$ cat src/rtl/refresh_scheduler.sv
// ============================================================================
// refresh_scheduler
// ----------------------------------------------------------------------------
// Purpose:
//    Schedules the periodic copy of data between three rotating memory banks.
//    One bank (cur_bank) holds the valid data. It is copied into the next bank
//    in sequence (cur_bank+1, wrapping 2 -> 0). When the destination bank
//    reports completion, that bank becomes the new cur_bank. User reads and
//    writes always go to the bank that currently owns the data. While a copy
//    is running, the bank wrappers redirect those accesses to the destination.
//
// Parameters:
//    REF_INTERVAL  IDLE cycles between refresh starts (4..65535)
//    REF_TIMEOUT   COPY cycles allowed before the copy is abandoned (130..65535)
//
// Ports:
//    clk        in   1  rising-edge clock
//    rst        in   1  asynchronous active-low reset
//    ref_force  in   1  start a refresh now (honoured only in IDLE)
//    u_re_in    in   1  user read request
//    u_we_in    in   1  user write request
//    ref_done   in   3  per-bank copy-complete flags (only the destination counts)
//    u_re       out  3  per-bank read enable, one-hot or zero
//    u_we       out  3  per-bank write enable, one-hot or zero
//    ref_en     out  3  per-bank refresh enable (bit = copy source)
//    start_SR   out  3  per-bank one-cycle copy-start pulse
//    cur_bank   out  2  bank holding valid data
//    rd_sel     out  2  bank that last received a read
//    ref_busy   out  1  refresh in progress (START or COPY)
//    ref_err    out  1  sticky copy-timeout flag
// ============================================================================
module refresh_scheduler #(
    parameter int REF_INTERVAL = 1024,
    parameter int REF_TIMEOUT  = 255
) (
    input  logic       clk,
    input  logic       rst,
    input  logic       ref_force,
    input  logic       u_re_in,
    input  logic       u_we_in,
    input  logic [2:0] ref_done,
    output logic [2:0] u_re,
    output logic [2:0] u_we,
    output logic [2:0] ref_en,
    output logic [2:0] start_SR,
    output logic [1:0] cur_bank,
    output logic [1:0] rd_sel,
    output logic       ref_busy,
    output logic       ref_err
);

    // Reload value of the IDLE down-counter and the last legal COPY count.
    localparam logic [15:0] INTERVAL_RELOAD = 16'(REF_INTERVAL - 1);
    localparam logic [15:0] TIMEOUT_LAST    = 16'(REF_TIMEOUT - 1);

    typedef enum logic [1:0] {
        IDLE   = 2'd0,
        START  = 2'd1,
        COPY   = 2'd2,
        ROTATE = 2'd3
    } state_t;

    state_t      r_state;
    logic [15:0] r_intervalCnt;
    logic [15:0] r_copyCnt;
    logic [1:0]  r_curBank;
    logic [1:0]  r_rdSel;
    logic [2:0]  r_refEn;
    logic [2:0]  r_startSr;
    logic        r_refBusy;
    logic        r_refErr;

    logic [1:0]  w_dstBank;
    logic [2:0]  w_curOneHot;
    logic        w_dstDone;

    // Destination is the next bank in the 0 -> 1 -> 2 -> 0 ring. Only the
    // destination's done flag may end a copy; the other two bits are noise.
    always_comb begin
        w_dstBank   = (r_curBank == 2'd2) ? 2'd0 : r_curBank + 2'd1;
        w_curOneHot = 3'b001 << r_curBank;
        w_dstDone   = ref_done[w_dstBank];
    end

    // Refresh state machine. All status outputs are registered here and are
    // set on the transition into the state they describe, so they line up
    // exactly with the state register. Any path back to IDLE reloads the
    // interval counter, which makes the spacing between starts independent
    // of how the previous refresh ended.
    always_ff @(posedge clk or negedge rst) begin
        if (!rst) begin
            r_state       <= IDLE;
            r_intervalCnt <= INTERVAL_RELOAD;
            r_copyCnt     <= '0;
            r_curBank     <= 2'd0;
            r_refEn       <= 3'b000;
            r_startSr     <= 3'b000;
            r_refBusy     <= 1'b0;
            r_refErr      <= 1'b0;
        end else begin
            case (r_state)
                IDLE: begin
                    if (ref_force || (r_intervalCnt == 16'd0)) begin
                        r_state   <= START;
                        r_startSr <= w_curOneHot;
                        r_refEn   <= w_curOneHot;
                        r_refBusy <= 1'b1;
                    end else begin
                        r_intervalCnt <= r_intervalCnt - 16'd1;
                    end
                end
                START: begin
                    r_state   <= COPY;
                    r_startSr <= 3'b000;
                    r_copyCnt <= '0;
                end
                COPY: begin
                    // A done in the final allowed cycle still wins over the
                    // timeout, so a copy that just makes it is not discarded.
                    if (w_dstDone) begin
                        r_state   <= ROTATE;
                        r_refEn   <= 3'b000;
                        r_refBusy <= 1'b0;
                    end else if (r_copyCnt == TIMEOUT_LAST) begin
                        r_state       <= IDLE;
                        r_refEn       <= 3'b000;
                        r_refBusy     <= 1'b0;
                        r_refErr      <= 1'b1;
                        r_intervalCnt <= INTERVAL_RELOAD;
                    end else begin
                        r_copyCnt <= r_copyCnt + 16'd1;
                    end
                end
                ROTATE: begin
                    r_state       <= IDLE;
                    r_curBank     <= w_dstBank;
                    r_intervalCnt <= INTERVAL_RELOAD;
                end
                default: begin
                    r_state       <= IDLE;
                    r_refEn       <= 3'b000;
                    r_startSr     <= 3'b000;
                    r_refBusy     <= 1'b0;
                    r_intervalCnt <= INTERVAL_RELOAD;
                end
            endcase
        end
    end

    // Read-data mux select: remember which bank the most recent read went
    // to so the returning data can be picked from that bank.
    always_ff @(posedge clk or negedge rst) begin
        if (!rst) begin
            r_rdSel <= 2'd0;
        end else if (u_re_in) begin
            r_rdSel <= r_curBank;
        end
    end

    // User routing. In every state the target is the registered cur_bank:
    // during START/COPY that is the copy source (the wrapper forwards to the
    // destination), and during ROTATE the register still holds the old bank
    // until the end of the cycle. Reset gates the enables off directly since
    // the request inputs are not registered.
    always_comb begin
        u_re = 3'b000;
        u_we = 3'b000;
        if (rst) begin
            if (u_re_in) begin
                u_re = w_curOneHot;
            end
            if (u_we_in) begin
                u_we = w_curOneHot;
            end
        end
    end

    assign ref_en   = r_refEn;
    assign start_SR = r_startSr;
    assign cur_bank = r_curBank;
    assign rd_sel   = r_rdSel;
    assign ref_busy = r_refBusy;
    assign ref_err  = r_refErr;

endmodule

$ cat config.mk
export PLATFORM = asap7
export DESIGN_NAME = refresh_scheduler
export DESIGN_NICKNAME = d
export VERILOG_FILES = /design/src/rtl/refresh_scheduler.sv
export SDC_FILE = /design/constraint.sdc
export NUM_CORES = 1
export LEC_CHECK = 0
export BUFFER_PORTS_ARGS = -buffer_cell BUFx2_ASAP7_75t_R
export CAP_MARGIN = 0
export CELL_PAD_IN_SITES_DETAIL_PLACEMENT = 0
export CELL_PAD_IN_SITES_GLOBAL_PLACEMENT = 1
export CORE_MARGIN = 3
export CORE_UTILIZATION = 30
export CORNER = TC
export CTS_BUF_LIST = BUFx2_ASAP7_75t_R BUFx4_ASAP7_75t_R BUFx8_ASAP7_75t_R
export DETAILED_ROUTE_END_ITERATION = 10
export GPL_ROUTABILITY_DRIVEN = 0
export GPL_TIMING_DRIVEN = 0
export PLACE_DENSITY = 0.62
export SKIP_LAST_GASP = 1
export SLEW_MARGIN = 10
export SYNTH_ARGS = -nofsm -noshare
export SYNTH_HDL_FRONTEND = slang
export SYNTH_SLANG_ARGS = --single-unit
$ cat constraint.sdc
# times in ps, capacitances in fF
create_clock -name clk -period 350 [get_ports clk]
set_input_delay 0 -clock clk [delete_from_list [all_inputs] [get_ports clk]]
set_output_delay 0 -clock clk [all_outputs]
set_load 10 [all_outputs]
# == Word-level counts from Yosys, hierarchy flattened ==
# Cells that the tools add are included.
# W data, S select, Z words.
# totals
reg_bits,46
latch_bits,0
ramBits,0
rom_bits,0
inputBits,8
output_inout_bits,18
wordCells,66
n_memories,0
# classes
addsub,3
n_mul,0
div_mod_pow,0
n_lt_le_gt_ge,1
eq_ne,11
shifts,1
mux,27
bitwise,1
reduce_logical,13
# ops
op,count
$mux W16,5
$pmux W16 S3,1
$pmux W16 S2,1
$mux W3,7
$add A16 B1 Y16 const B,1
$eq A16 B8 Y1 const B,1
$logic_not A16 Y1,1
$sub A16 B1 Y16 const B,1
$pmux W3 S2,2
$ne A2 B2 Y1 const B,5
$reduce_and A3 Y1,3
$mux W2,4
$pmux W2 S4,1
$eq A2 B2 Y1 const B,3
$reduce_bool A2 Y1,3
$mux W1,4
$reduce_and A2 Y1,2
$reduce_and A4 Y1,1
$lt A2 B3 Y1 const B,1
$ne A3 B3 Y1 const B,1
$reduce_bool A3 Y1,1
$shl A1 B2 Y3 const A,1
$add A2 B1 Y2 const B,1
$bmux W1 S2,1
5 further kinds,5

# == Longest topological paths before layout ==
# Gate-level depths: netlist of the first run.
# depth
ltp_word,6
ltp_mapped,7
mapped_depth_nobuf,6

# == Worst setup path before layout of the first run ==
# No wires, ideal clock.
# synth_timing
kind,register to register
from,register r_curBank[0] (netlist: cur_bank[0])
to,register r_copyCnt[3]
setup_ps,28.1
arrival_ps,297.4
t_required_ps,321.9
path_slack_ps,24.5
stages_incl_launch_ff,8
path_buffers,1
period_less_slack_ps,325.5
path_cell_list,DFFASRHQNx1 -> INVx2 -> AO211x2 -> AOI211x1 -> AOI21x1 -> BUFx2 -> NOR2x1 -> AOI211x1
# synth_via
elab_chain_len,6
word_cells_on_any_way,7
classes_between,add/sub: 1; eq/ne: 2; mux: 3; reduce/logical: 1
# synth_rtl
item,line_no,rtl
start: declaration,66,logic [1:0] r_curBank;
start signal: assignment,136,r_curBank <= w_dstBank;
$add A2 B1 Y2 / $eq A2 B2 Y1 (equally long branches),80,w_dstBank = (r_curBank == 2'd2) ? 2'd0 : r_curBank + 2'd1;
$mux W2 *,80,
$bmux W1 S2 *,82,w_dstDone = ref_done[w_dstBank];
$mux W1 (not written as such) *,82,
$ne A2 B2 Y1 (no line) *,n/a,
$reduce_and A3 Y1 (no line) *,n/a,
end signal: assignment,131,r_copyCnt <= r_copyCnt + 16'd1;
end: declaration,65,logic [15:0] r_copyCnt;
# Every way passes the cells marked *; elsewhere a longest branch is shown, timed or not. The select of a mux whose other input is x is not followed.
# A chain may end at the register's enable or synchronous reset.

# == Worst setup path in the final report of the first run ==
# layout_timing
from,register r_intervalCnt[0]
to,register r_intervalCnt[2]
# layout_via
elab_chain_len,4
word_cells_on_any_way,7
classes_between,add/sub: 1; eq/ne: 1; mux: 2; reduce/logical: 3
# layout_rtl
item,line_no,rtl
start: declaration,64,logic [15:0] r_intervalCnt;
start signal: assignment,109,r_intervalCnt <= r_intervalCnt - 16'd1;
"parallel branches: the longest is 4 deep, another holds $sub A16 B1 Y16",n/a,
# Several ways; the timed one is not identified. The select of a mux whose other input is x is not followed.

==> qor.json, run 1 <==
{
  "worst_hold_path_type": {"value": "input port to flip-flop"},
  "fin_tns_setup": {"value": 0, "unit": "ps"},
  "finalWorstPathRequiredPeriod": {"value": 331, "unit": "ps"},
  "worstSetupStartpoint": {"value": "r_intervalCnt[0]"},
  "required": {"value": 389, "unit": "ps"},
  "critical_path.endpoint": {"value": "r_intervalCnt[2]"},
  "clkSlewWorstSetupHoldPaths": {"value": 25, "unit": "ps"},
  "number_of_global_route_vias_before_repair": {"value": 2511},
  "synthDominantCellAreaShare": {"value": 44.7, "unit": "%"},
  "vias_per_cell": {"value": 6.38},
  "area_growth_from_synthesis_to_layout": {"value": 19.1, "unit": "%"},
  "io_buffers": {"value": 25},
  "cts.sink_count": {"value": 46},
  "post_synth_instance_area": {"value": 39.0, "unit": "µm²"},
  "power.leakage": {"value": 31.4, "unit": "nW"},
  "setup_repair_after_global_routing_missed_its_margin": {"value": "no"},
  "cts-resized-gates": {"value": 0},
  "route.detailed.drc": {"value": 0},
  "cts-htree-levels": {"value": 2},
  "globalRoute.totalOverflow": {"value": 0},
  "cp-end-kind": {"value": "flip-flop"},
  "largest_cells_by_area_after_synthesis": {"value": "DFFASRHQNx1_ASAP7_75t_R 45%, AND3x1_ASAP7_75t_R 5.2%, AOI211x1_ASAP7_75t_R 4.9%"},
  "via_count": {"value": 2775},
  "crit_path_category": {"value": "flip-flop to flip-flop"},
  "p_total": {"value": 0.628, "unit": "mW"},
  "postCtsSetupBuffers": {"value": 0},
  "drive_above_1_share": {"value": 26.9, "unit": "%"},
  "r2r.worst_path.cells": {"value": 7},
  "placementRows": {"value": 41},
  "timing.slew.headroom": {"value": 22.5, "unit": "%"},
  "synth_top_cell_by_area": {"value": "DFFASRHQNx1_ASAP7_75t_R"},
  "ys_seq_elements": {"value": 46},
  "cp_max_fo": {"value": 10},
  "timing.max_cap.violations": {"value": 0},
  "yosysSeqAreaShare": {"value": 44.7, "unit": "%"},
  "largest_net_degree_at_the_start_of_global_routing": {"value": 53},
  "drtIter0Drc": {"value": 60},
  "final_area": {"value": 46.4, "unit": "µm²"},
  "reg2reg_from": {"value": "r_intervalCnt[0]"},
  "wire_length_of_the_first_global_routing_pass": {"value": 1320, "unit": "µm"},
  "syn-mean-instance-area": {"value": 0.145, "unit": "µm²"},
  "insertion_delay": {"value": 58, "unit": "ps"},
  "i_o_pins": {"value": 26},
  "die_y": {"value": 17.4, "unit": "µm"},
  "route.antenna.remaining_nets": {"value": 0},
  "power.density_cell_area": {"value": 13500, "unit": "nW/µm²"},
  "max_freq": {"value": 3020, "unit": "MHz"},
  "ctsLongestPathBuffers": {"value": 2},
  "root_buffer": {"value": "BUFx4_ASAP7_75t_R"},
  "diodes": {"value": 0},
  "setup_viol_count_final": {"value": 0},
  "hpwl": {"value": 597, "unit": "µm"},
  "final.fill_count": {"value": 627},
  "cts_made_buffers": {"value": 5},
  "die_area": {"value": 303, "unit": "µm²"},
  "cts_hold_buffers": {"value": 5},
  "fin_crit_sh": {"value": 94.6, "unit": "%"},
  "post_drt_wl_per_cell": {"value": 1.86, "unit": "µm"},
  "slew_viol_final": {"value": 0},
  "nets": {"value": 360},
  "core_area": {"value": 126, "unit": "µm²"},
  "worstReg2RegEnd": {"value": "r_intervalCnt[2]"},
  "cts_tree": {"value": "built"},
  "netlist_instances": {"value": 269},
  "clock_skew": {"value": 3.49, "unit": "ps"},
  "starting_density_of_the_core": {"value": 31.1, "unit": "%"},
  "max-vdd-ir-drop": {"value": 2.24, "unit": "mV"},
  "yosysWarnings": {"value": 1},
  "hold_viol_final": {"value": 0},
  "measured_slew_at_the_worst_slew_check_pin": {"value": 248, "unit": "ps"},
  "setup_slack_reg_to_reg": {"value": 19, "unit": "ps"},
  "status": {"value": "finished clean"},
  "first_pass_iteration_count_of_the_detailed_router": {"value": 3},
  "die-width": {"value": 17.4, "unit": "µm"},
  "worst_ep_arrival_time": {"value": 370, "unit": "ps"},
  "routed_wirelength": {"value": 811, "unit": "µm"},
  "synth.distinct_cells": {"value": 33},
  "postPlaceCellArea": {"value": 45.2, "unit": "µm²"},
  "global_route.usage.total": {"value": 3.32, "unit": "%"},
  "nature_of_the_critical_path_startpoint": {"value": "flip-flop"}
}
[metal layers]
layer	up-vias	routed length [µm]	global-route usage (%)
M1	1071	-	-
M2	1609	383	8.75
M3	88	367	5.84
M4	7	43	0.542
M5	0	16	1.02
M6	0	0	0
M7	-	0	0
[logic make-up (layout without fill, tap and decap cells)]
logic type,Yosys count,count (layout),synth area share [%]
flip-flops,46,46,44.7
other,1,46,0.112
AO/OA/AOI/OAI,68,68,22.5
AND/OR/NAND/NOR,102,102,25.5
buffers and inverters,52,91,7.18
[through the flow]
| stage | instances | setup WS (ps) | hold WS [ps] | utilization [%] |
|---|---|---|---|---|
| after floorplan | 314 | 24.5 | -26.7 | - |
| after global placement | 421 | 16.5 | 36.7 | 36.0 |
| after detailed placement | 421 | 17.1 | 36.8 | 36.0 |
| after CTS | 434 | 17.1 | 0.322 | 36.9 |
| after global routing | 435 | 3.62 | 0.351 | 37.0 |
| final | 435 | 18.8 | 1.64 | 37.0 |
[synthesized netlist by cell type (all sizes together)]
library cell / n
AOI21: 5
OR2: 5
OR5: 2
OR4: 6
OR3: 12
AND4: 10
AO22: 3
AO211: 1
INV: 43
NAND3: 1
AO31: 2
DFFASRHQN: 46
OAI21: 15
AOI221: 1
NOR2: 10
AOI211: 11
AO21: 12
OA211: 10
TIEHI: 1
AO221: 1
AND2: 15
AND5: 7
AND3: 25
BUF: 9
NAND2: 9
OA21: 5
OAI22: 2
[worst max-delay path: stages (launching register included)]
cell and delay [ps]:
DFFASRHQNx1_ASAP7_75t_R 86, AND5x2_ASAP7_75t_R 41, AND5x2_ASAP7_75t_R 30, OR3x1_ASAP7_75t_R 41
OA211x2_ASAP7_75t_R 46, BUFx6f_ASAP7_75t_R 22, BUFx6f_ASAP7_75t_R 24, AOI211x1_ASAP7_75t_R 17
[final cells by class]
cell class	instances	area [µm²]	area share (%)
Multi-Input combinational cell	170	18.7	40.3
Sequential cell	46	17.4	37.6
Tap cell	82	2.39	5.15
Timing Repair Buffer	31	2.26	4.87
Tie cell	46	2.01	4.33
Inverter	43	1.91	4.11
Buffer	9	0.889	1.92
Clock buffer	7	0.758	1.63
Clock inverter	1	0.0583	0.126
[flip-flops by register name, indices dropped and copies added, names as in the netlist]
name and flops:
ref_err 1, start_SR 3, rd_sel 2, cur_bank 2, ref_en 3, r_state 2
ref_busy 1, r_copyCnt 16, r_intervalCnt 16
[worst min path at each step]
stage / startpoint / end / slack [ps] / depth (start not counted)
6_report: u_re_in / rd_sel[0] / 2 / 5
3_5_place_dp: u_re_in / rd_sel[1] / 37 / 3
2_1_floorplan: rst / r_intervalCnt[0] / -27 / 0
5_1_grt: u_re_in / rd_sel[0] / 0.4 / 5
3_3_place_gp: u_re_in / rd_sel[1] / 37 / 3
4_1_cts: u_re_in / rd_sel[1] / 0.3 / 5
[report_power, final]
group          total [mW]  internal, mW  switching [mW]
clock              0.0879        0.0390          0.0489
combinational       0.338         0.115           0.223
sequential          0.202         0.162          0.0403
total               0.628         0.316           0.312
[cells in the final DEF, fill, tap and decap left out, drive strengths merged]
cell / instances
BUF: 47
DFFASRHQN: 46
TIEHI: 46
INV: 44
AND3: 25
AND2: 15
OAI21: 15
OR3: 12
AO21: 12
AOI211: 11
AND4: 10
NOR2: 10
OA211: 10
NAND2: 9
AND5: 7
OR4: 6
OA21: 5
AOI21: 5
OR2: 5
AO22: 3
OAI22: 2
AO31: 2
OR5: 2
NAND3: 1
AO211: 1
AOI221: 1
AO221: 1
No activity file was read; power rests on OpenSTA's default activity.
==> run 2: changes to the inputs <==
Settings changed: CORE_UTILIZATION 30 to 50, CTS_CLUSTER_DIAMETER from default to 25, PLACE_DENSITY 0.62 to 0.89.
==> qor.json, run 2 (same netlist as run 1, synthesis figures left out) <==
{
  "grt.m3_usage": {"value": 6.57, "unit": "%"},
  "placementRows": {"value": 31},
  "cts_made_buffers": {"value": 5},
  "first_pass_iteration_count_of_the_detailed_router": {"value": 3},
  "clkPwrFrac": {"value": 10.9, "unit": "%"},
  "starting_density_of_the_core": {"value": 52.9, "unit": "%"},
  "r2r.worst_path.cells": {"value": 7},
  "routed_wirelength": {"value": 734, "unit": "µm"},
  "insertion_delay": {"value": 55, "unit": "ps"},
  "setup_repair_after_global_routing_missed_its_margin": {"value": "no"},
  "ctsLongestPathBuffers": {"value": 2},
  "reg2reg_from": {"value": "r_intervalCnt[0]"},
  "m4_usage": {"value": 0.943, "unit": "%"},
  "clkSlewWorstSetupHoldPaths": {"value": 37, "unit": "ps"},
  "worst_hold_path_type": {"value": "input port to asynchronous set/reset pin"},
  "crit_path_category": {"value": "flip-flop to flip-flop"},
  "route.detailed.drc": {"value": 0},
  "power.leakage": {"value": 30.8, "unit": "nW"},
  "die_y": {"value": 14.8, "unit": "µm"},
  "nets": {"value": 359},
  "route.antenna.remaining_nets": {"value": 0},
  "slew_viol_final": {"value": 0},
  "clock_skew": {"value": 6.54, "unit": "ps"},
  "fin_crit_sh": {"value": 96.3, "unit": "%"},
  "power_switching": {"value": 0.307, "unit": "mW"},
  "measured_slew_at_the_worst_slew_check_pin": {"value": 246, "unit": "ps"},
  "cp_max_fo": {"value": 10},
  "postCtsSetupBuffers": {"value": 0},
  "largest_net_degree_at_the_start_of_global_routing": {"value": 53},
  "use_m2": {"value": 10.8, "unit": "%"},
  "top_usage_layer": {"value": "M2"},
  "post_drt_wl_per_cell": {"value": 1.78, "unit": "µm"},
  "power.combinational.fraction": {"value": 55.7, "unit": "%"},
  "root_buffer": {"value": "BUFx2_ASAP7_75t_R"},
  "number_of_global_route_vias_before_repair": {"value": 2388},
  "power.density_cell_area": {"value": 13300, "unit": "nW/µm²"},
  "finalWorstPathRequiredPeriod": {"value": 337, "unit": "ps"},
  "top_registers": {"value": "r_copyCnt: 16 flops, r_intervalCnt: 16 flops"},
  "detailedPlace.worstSlack": {"value": 19.4, "unit": "ps"},
  "i_o_pins": {"value": 26},
  "required": {"value": 386, "unit": "ps"},
  "final_cell_mix": {"value": "46 x DFFASRHQNx1_ASAP7_75t_R, 46 x TIEHIx1_ASAP7_75t_R, 42 x BUFx2_ASAP7_75t_R, 41 x INVx1_ASAP7_75t_R, 23 x AND3x1_ASAP7_75t_R"},
  "area_growth_from_synthesis_to_layout": {"value": 16.6, "unit": "%"},
  "cts-htree-levels": {"value": 2},
  "hpwl": {"value": 553, "unit": "µm"},
  "violations": {"value": "negative hold slack"},
  "die-width": {"value": 14.8, "unit": "µm"},
  "die_area": {"value": 220, "unit": "µm²"},
  "status": {"value": "finished, violations left"},
  "nature_of_the_critical_path_startpoint": {"value": "flip-flop"},
  "fin_tns_setup": {"value": 0, "unit": "ps"},
  "worst_ep_arrival_time": {"value": 373, "unit": "ps"},
  "cts_tree": {"value": "built"},
  "max-vdd-ir-drop": {"value": 4.92, "unit": "mV"},
  "timing.max_cap.violations": {"value": 0},
  "setup_viol_count_final": {"value": 0},
  "cts-resized-gates": {"value": 0},
  "setup_slack_reg_to_reg": {"value": 13, "unit": "ps"},
  "max_freq": {"value": 2970, "unit": "MHz"},
  "switching_share": {"value": 50.9, "unit": "%"},
  "dpl.cell_count": {"value": 401},
  "worstReg2RegEnd": {"value": "r_intervalCnt[4]"},
  "power_report.internal_total": {"value": 0.296, "unit": "mW"},
  "diodes": {"value": 0},
  "fin_ws": {"value": 12.8, "unit": "ps"},
  "hold_viol_final": {"value": 7},
  "wire_length_of_the_first_global_routing_pass": {"value": 1170, "unit": "µm"},
  "timing.slew.headroom": {"value": 23.2, "unit": "%"},
  "via_count": {"value": 2738},
  "global_route.usage.total": {"value": 3.90, "unit": "%"},
  "vias_per_cell": {"value": 6.63},
  "core_area": {"value": 73.7, "unit": "µm²"},
  "io_buffers": {"value": 25},
  "drtIter0Drc": {"value": 80},
  "cts.sink_count": {"value": 46},
  "drive_above_1_share": {"value": 26.5, "unit": "%"},
  "final_cell_count_no_fill": {"value": 413},
  "power.sequential.fraction": {"value": 33.4, "unit": "%"},
  "cp-end-kind": {"value": "flip-flop"},
  "globalRoute.totalOverflow": {"value": 0},
  "hold-worst-slack": {"value": -5.59, "unit": "ps"}
}
## run 2: how the worst max path moves through the flow
stage	from	to	slack, ps	cells past startpoint
after floorplan	cur_bank[0]	r_copyCnt[3]	24	7
after global placement	r_intervalCnt[0]	r_intervalCnt[2]	21	7
after detailed placement	r_intervalCnt[0]	r_intervalCnt[4]	19	7
after CTS	r_intervalCnt[0]	r_intervalCnt[3]	16	7
after global routing	r_intervalCnt[0]	r_intervalCnt[4]	4	7
final	r_intervalCnt[0]	r_intervalCnt[4]	13	7
## run 2: critical path: stages (launching register included)
cell,delay [ps]
DFFASRHQNx1_ASAP7_75t_R,90
AND5x2_ASAP7_75t_R,42
AND5x2_ASAP7_75t_R,30
OR3x1_ASAP7_75t_R,42
OA211x2_ASAP7_75t_R,47
BUFx6f_ASAP7_75t_R,22
BUFx6f_ASAP7_75t_R,24
AOI211x1_ASAP7_75t_R,18
## run 2: layout make-up
cell class	instances	area (µm²)
multi-input cells	170	18.7
clock buffers	7	0.510
repair buffers	30	2.19
flip-flops and latches	46	17.4
inverters	43	1.91
well taps	62	1.81
plain buffers	9	0.889
tie cells	46	2.01
fillers	434	28.2
## run 2: through the flow
step	power (mW)	cell area (µm²)	util, %	hold WS [ps]
after global routing	0.629	45.5	61.7	0.606
after detailed placement	0.542	44.6	60.5	36.5
final	0.603	45.5	61.7	-5.59
after floorplan	0.484	41.0	-	-26.7
after CTS	0.606	45.5	61.7	1.74
after global placement	0.540	44.6	60.5	36.3
## run 2: metal layers
metal / wire (µm) / vias to the layer above
M6: 0 / 0
M3: 318 / 126
M7: 0 / -
M4: 46 / 10
M1: - / 1068
M2: 360 / 1534
M5: 9 / 0
## run 2: repair_timing
item | 4_1_cts | 5_1_grt
hold buffers | 5 | 0
setup endpoints to repair | 0 | 0
endpoints found under the hold margin | 40 | 0
## run 2: power groups by stage
stage	Combinational (mW)	Clock (mW)	Sequential, mW
global placement	0.334	0	0.205
floorplan	0.283	0	0.201
global route	0.353	0.0719	0.205
finish	0.336	0.0656	0.202
CTS	0.338	0.0672	0.201
detailed placement	0.336	0	0.206
==> run 3: changes to the inputs <==
Settings changed: CORE_UTILIZATION 50 to 26, PLACE_DENSITY 0.89 to 0.56.
==> qor.json, run 3 (same netlist as run 1, synthesis figures left out) <==
{
  "first_pass_iteration_count_of_the_detailed_router": {"value": 4},
  "root_buffer": {"value": "BUFx4_ASAP7_75t_R"},
  "drtIter0Drc": {"value": 101},
  "nature_of_the_critical_path_startpoint": {"value": "flip-flop"},
  "die_area": {"value": 333, "unit": "µm²"},
  "via_count": {"value": 2786},
  "final_cell_mix": {"value": "46 x DFFASRHQNx1_ASAP7_75t_R, 46 x TIEHIx1_ASAP7_75t_R, 41 x INVx1_ASAP7_75t_R, 35 x BUFx2_ASAP7_75t_R, 23 x AND3x1_ASAP7_75t_R"},
  "core_area": {"value": 145, "unit": "µm²"},
  "top_registers": {"value": "r_copyCnt: 16 flops, r_intervalCnt: 16 flops"},
  "route.antenna.remaining_nets": {"value": 0},
  "drive_above_1_share": {"value": 26.7, "unit": "%"},
  "hold-worst-slack": {"value": -3.50, "unit": "ps"},
  "clkPwrFrac": {"value": 16.1, "unit": "%"},
  "cts_made_buffers": {"value": 5},
  "cts-htree-levels": {"value": 2},
  "starting_density_of_the_core": {"value": 26.9, "unit": "%"},
  "finalWorstPathRequiredPeriod": {"value": 331, "unit": "ps"},
  "insertion_delay": {"value": 58, "unit": "ps"},
  "cts.sink_count": {"value": 46},
  "globalRoute.totalOverflow": {"value": 0},
  "ctsLongestPathBuffers": {"value": 2},
  "largest_net_degree_at_the_start_of_global_routing": {"value": 53},
  "setup_repair_after_global_routing_missed_its_margin": {"value": "no"},
  "fin_tns_setup": {"value": 0, "unit": "ps"},
  "hpwl": {"value": 625, "unit": "µm"},
  "placementRows": {"value": 44},
  "wirelength_m2": {"value": 415, "unit": "µm"},
  "worst_hold_path_type": {"value": "input port to asynchronous set/reset pin"},
  "finalCoreUtilization": {"value": 32.3, "unit": "%"},
  "max_freq": {"value": 3020, "unit": "MHz"},
  "clkSlewWorstSetupHoldPaths": {"value": 25, "unit": "ps"},
  "number_of_global_route_vias_before_repair": {"value": 2478},
  "power_report.internal_total": {"value": 0.331, "unit": "mW"},
  "power.sequential.fraction": {"value": 31.3, "unit": "%"},
  "diodes": {"value": 0},
  "die-width": {"value": 18.2, "unit": "µm"},
  "wl_m3": {"value": 371, "unit": "µm"},
  "cp_max_fo": {"value": 6},
  "cts_tree": {"value": "built"},
  "measured_slew_at_the_worst_slew_check_pin": {"value": 251, "unit": "ps"},
  "i_o_pins": {"value": 26},
  "worst_ep_arrival_time": {"value": 372, "unit": "ps"},
  "io_buffers": {"value": 25},
  "fin_crit_sh": {"value": 94.6, "unit": "%"},
  "slew_viol_final": {"value": 0},
  "route.detailed.drc": {"value": 0},
  "routed_wirelength": {"value": 842, "unit": "µm"},
  "status": {"value": "finished, violations left"},
  "vias_per_cell": {"value": 6.33},
  "setup_viol_count_final": {"value": 0},
  "global_route.usage.total": {"value": 3.07, "unit": "%"},
  "area_growth_from_synthesis_to_layout": {"value": 19.9, "unit": "%"},
  "timing.max_cap.violations": {"value": 0},
  "r2r.worst_path.cells": {"value": 6},
  "cp-end-kind": {"value": "flip-flop"},
  "power.leakage": {"value": 31.7, "unit": "nW"},
  "crit_path_category": {"value": "flip-flop to flip-flop"},
  "power.combinational.fraction": {"value": 52.6, "unit": "%"},
  "hold_viol_final": {"value": 2},
  "violations": {"value": "negative hold slack"},
  "m4_wirelength": {"value": 41, "unit": "µm"},
  "timing.slew.headroom": {"value": 21.5, "unit": "%"},
  "power.density_cell_area": {"value": 13800, "unit": "nW/µm²"},
  "cts-resized-gates": {"value": 0},
  "power_switching": {"value": 0.315, "unit": "mW"},
  "required": {"value": 391, "unit": "ps"},
  "nets": {"value": 359},
  "switching_share": {"value": 48.8, "unit": "%"},
  "final.fill_count": {"value": 698},
  "die_y": {"value": 18.2, "unit": "µm"},
  "wire_length_of_the_first_global_routing_pass": {"value": 1340, "unit": "µm"},
  "post_drt_wl_per_cell": {"value": 1.91, "unit": "µm"},
  "max-vdd-ir-drop": {"value": 3.03, "unit": "mV"},
  "clock_skew": {"value": 3.75, "unit": "ps"}
}
run 3: changes by cell type in the layout (fill, tap and decap cells not counted):
cell / previous run / this run
BUFx2_ASAP7_75t_R: 42 / 35
BUFx8_ASAP7_75t_R: 0 / 3
BUFx4_ASAP7_75t_R: 0 / 5
run 3: stage by stage:
stage / instances / power [mW] / area (µm²) / hold WS (ps) / setup slack (ps)
6_report: 440 / 0.646 / 46.8 / -3.50 / 18.8
5_1_grt: 440 / 0.676 / 46.8 / 1.52 / 8.64
4_1_cts: 440 / 0.654 / 46.8 / 1.48 / 18.2
3_5_place_dp: 427 / 0.549 / 45.4 / 37.0 / 19.3
3_3_place_gp: 427 / 0.548 / 45.4 / 36.9 / 17.3
2_1_floorplan: 314 / 0.484 / 41.0 / -26.7 / 24.5
run 3: final timing paths:
kind	start	end	slack, ps
setup / recovery	r_copyCnt[0]	r_copyCnt[14]	19
hold / removal	rst	r_copyCnt[11]	-4
setup reg to reg	r_copyCnt[0]	r_copyCnt[14]	19
hold reg to reg	ref_en[2]	ref_en[2]	56
max in group asynchronous	rst	r_intervalCnt[8]	243
min in group clk	u_re_in	rd_sel[1]	2
run 3: area by class of cell:
class / count / area, µm² / area share [%]
tap: 88 / 2.57 / 5.49
buffer: 9 / 0.889 / 1.90
timing repair buffer: 30 / 2.19 / 4.68
clock buffer: 8 / 1.04 / 2.21
sequential: 46 / 17.4 / 37.3
tie: 46 / 2.01 / 4.30
multi-input combinational: 170 / 18.7 / 40.0
inverter: 43 / 1.91 / 4.08
run 3: repair_timing:
action,4_1_cts,5_1_grt
setup buffers,0,0
endpoints found under the hold margin,40,0
hold buffers,5,0
run 3: power by group through the flow:
stage	logic, mW	registers [mW]	clock network (mW)
5_1_grt	0.358	0.206	0.112
2_1_floorplan	0.283	0.201	0
3_5_place_dp	0.342	0.207	0
3_3_place_gp	0.342	0.206	0
6_report	0.340	0.202	0.104
4_1_cts	0.344	0.203	0.108
run 3: layer usage:
layer / track usage (%) / up-vias / share of wire (%)
M1: - / 1069 / -
M2: 7.94 / 1597 / 49
M3: 5.38 / 112 / 44
M4: 0.621 / 8 / 4.9
M5: 0.955 / 0 / 1.7
M6: 0 / 0 / 0
M7: 0 / - / 0
run 3: critical path, stage by stage (launching register included):
cell and delay (ps):
DFFASRHQNx1_ASAP7_75t_R 83, OR4x1_ASAP7_75t_R 60, OR2x6_ASAP7_75t_R 37, OR4x1_ASAP7_75t_R 46, OR4x1_ASAP7_75t_R 45, OAI21x1_ASAP7_75t_R 14, AND3x2_ASAP7_75t_R 28
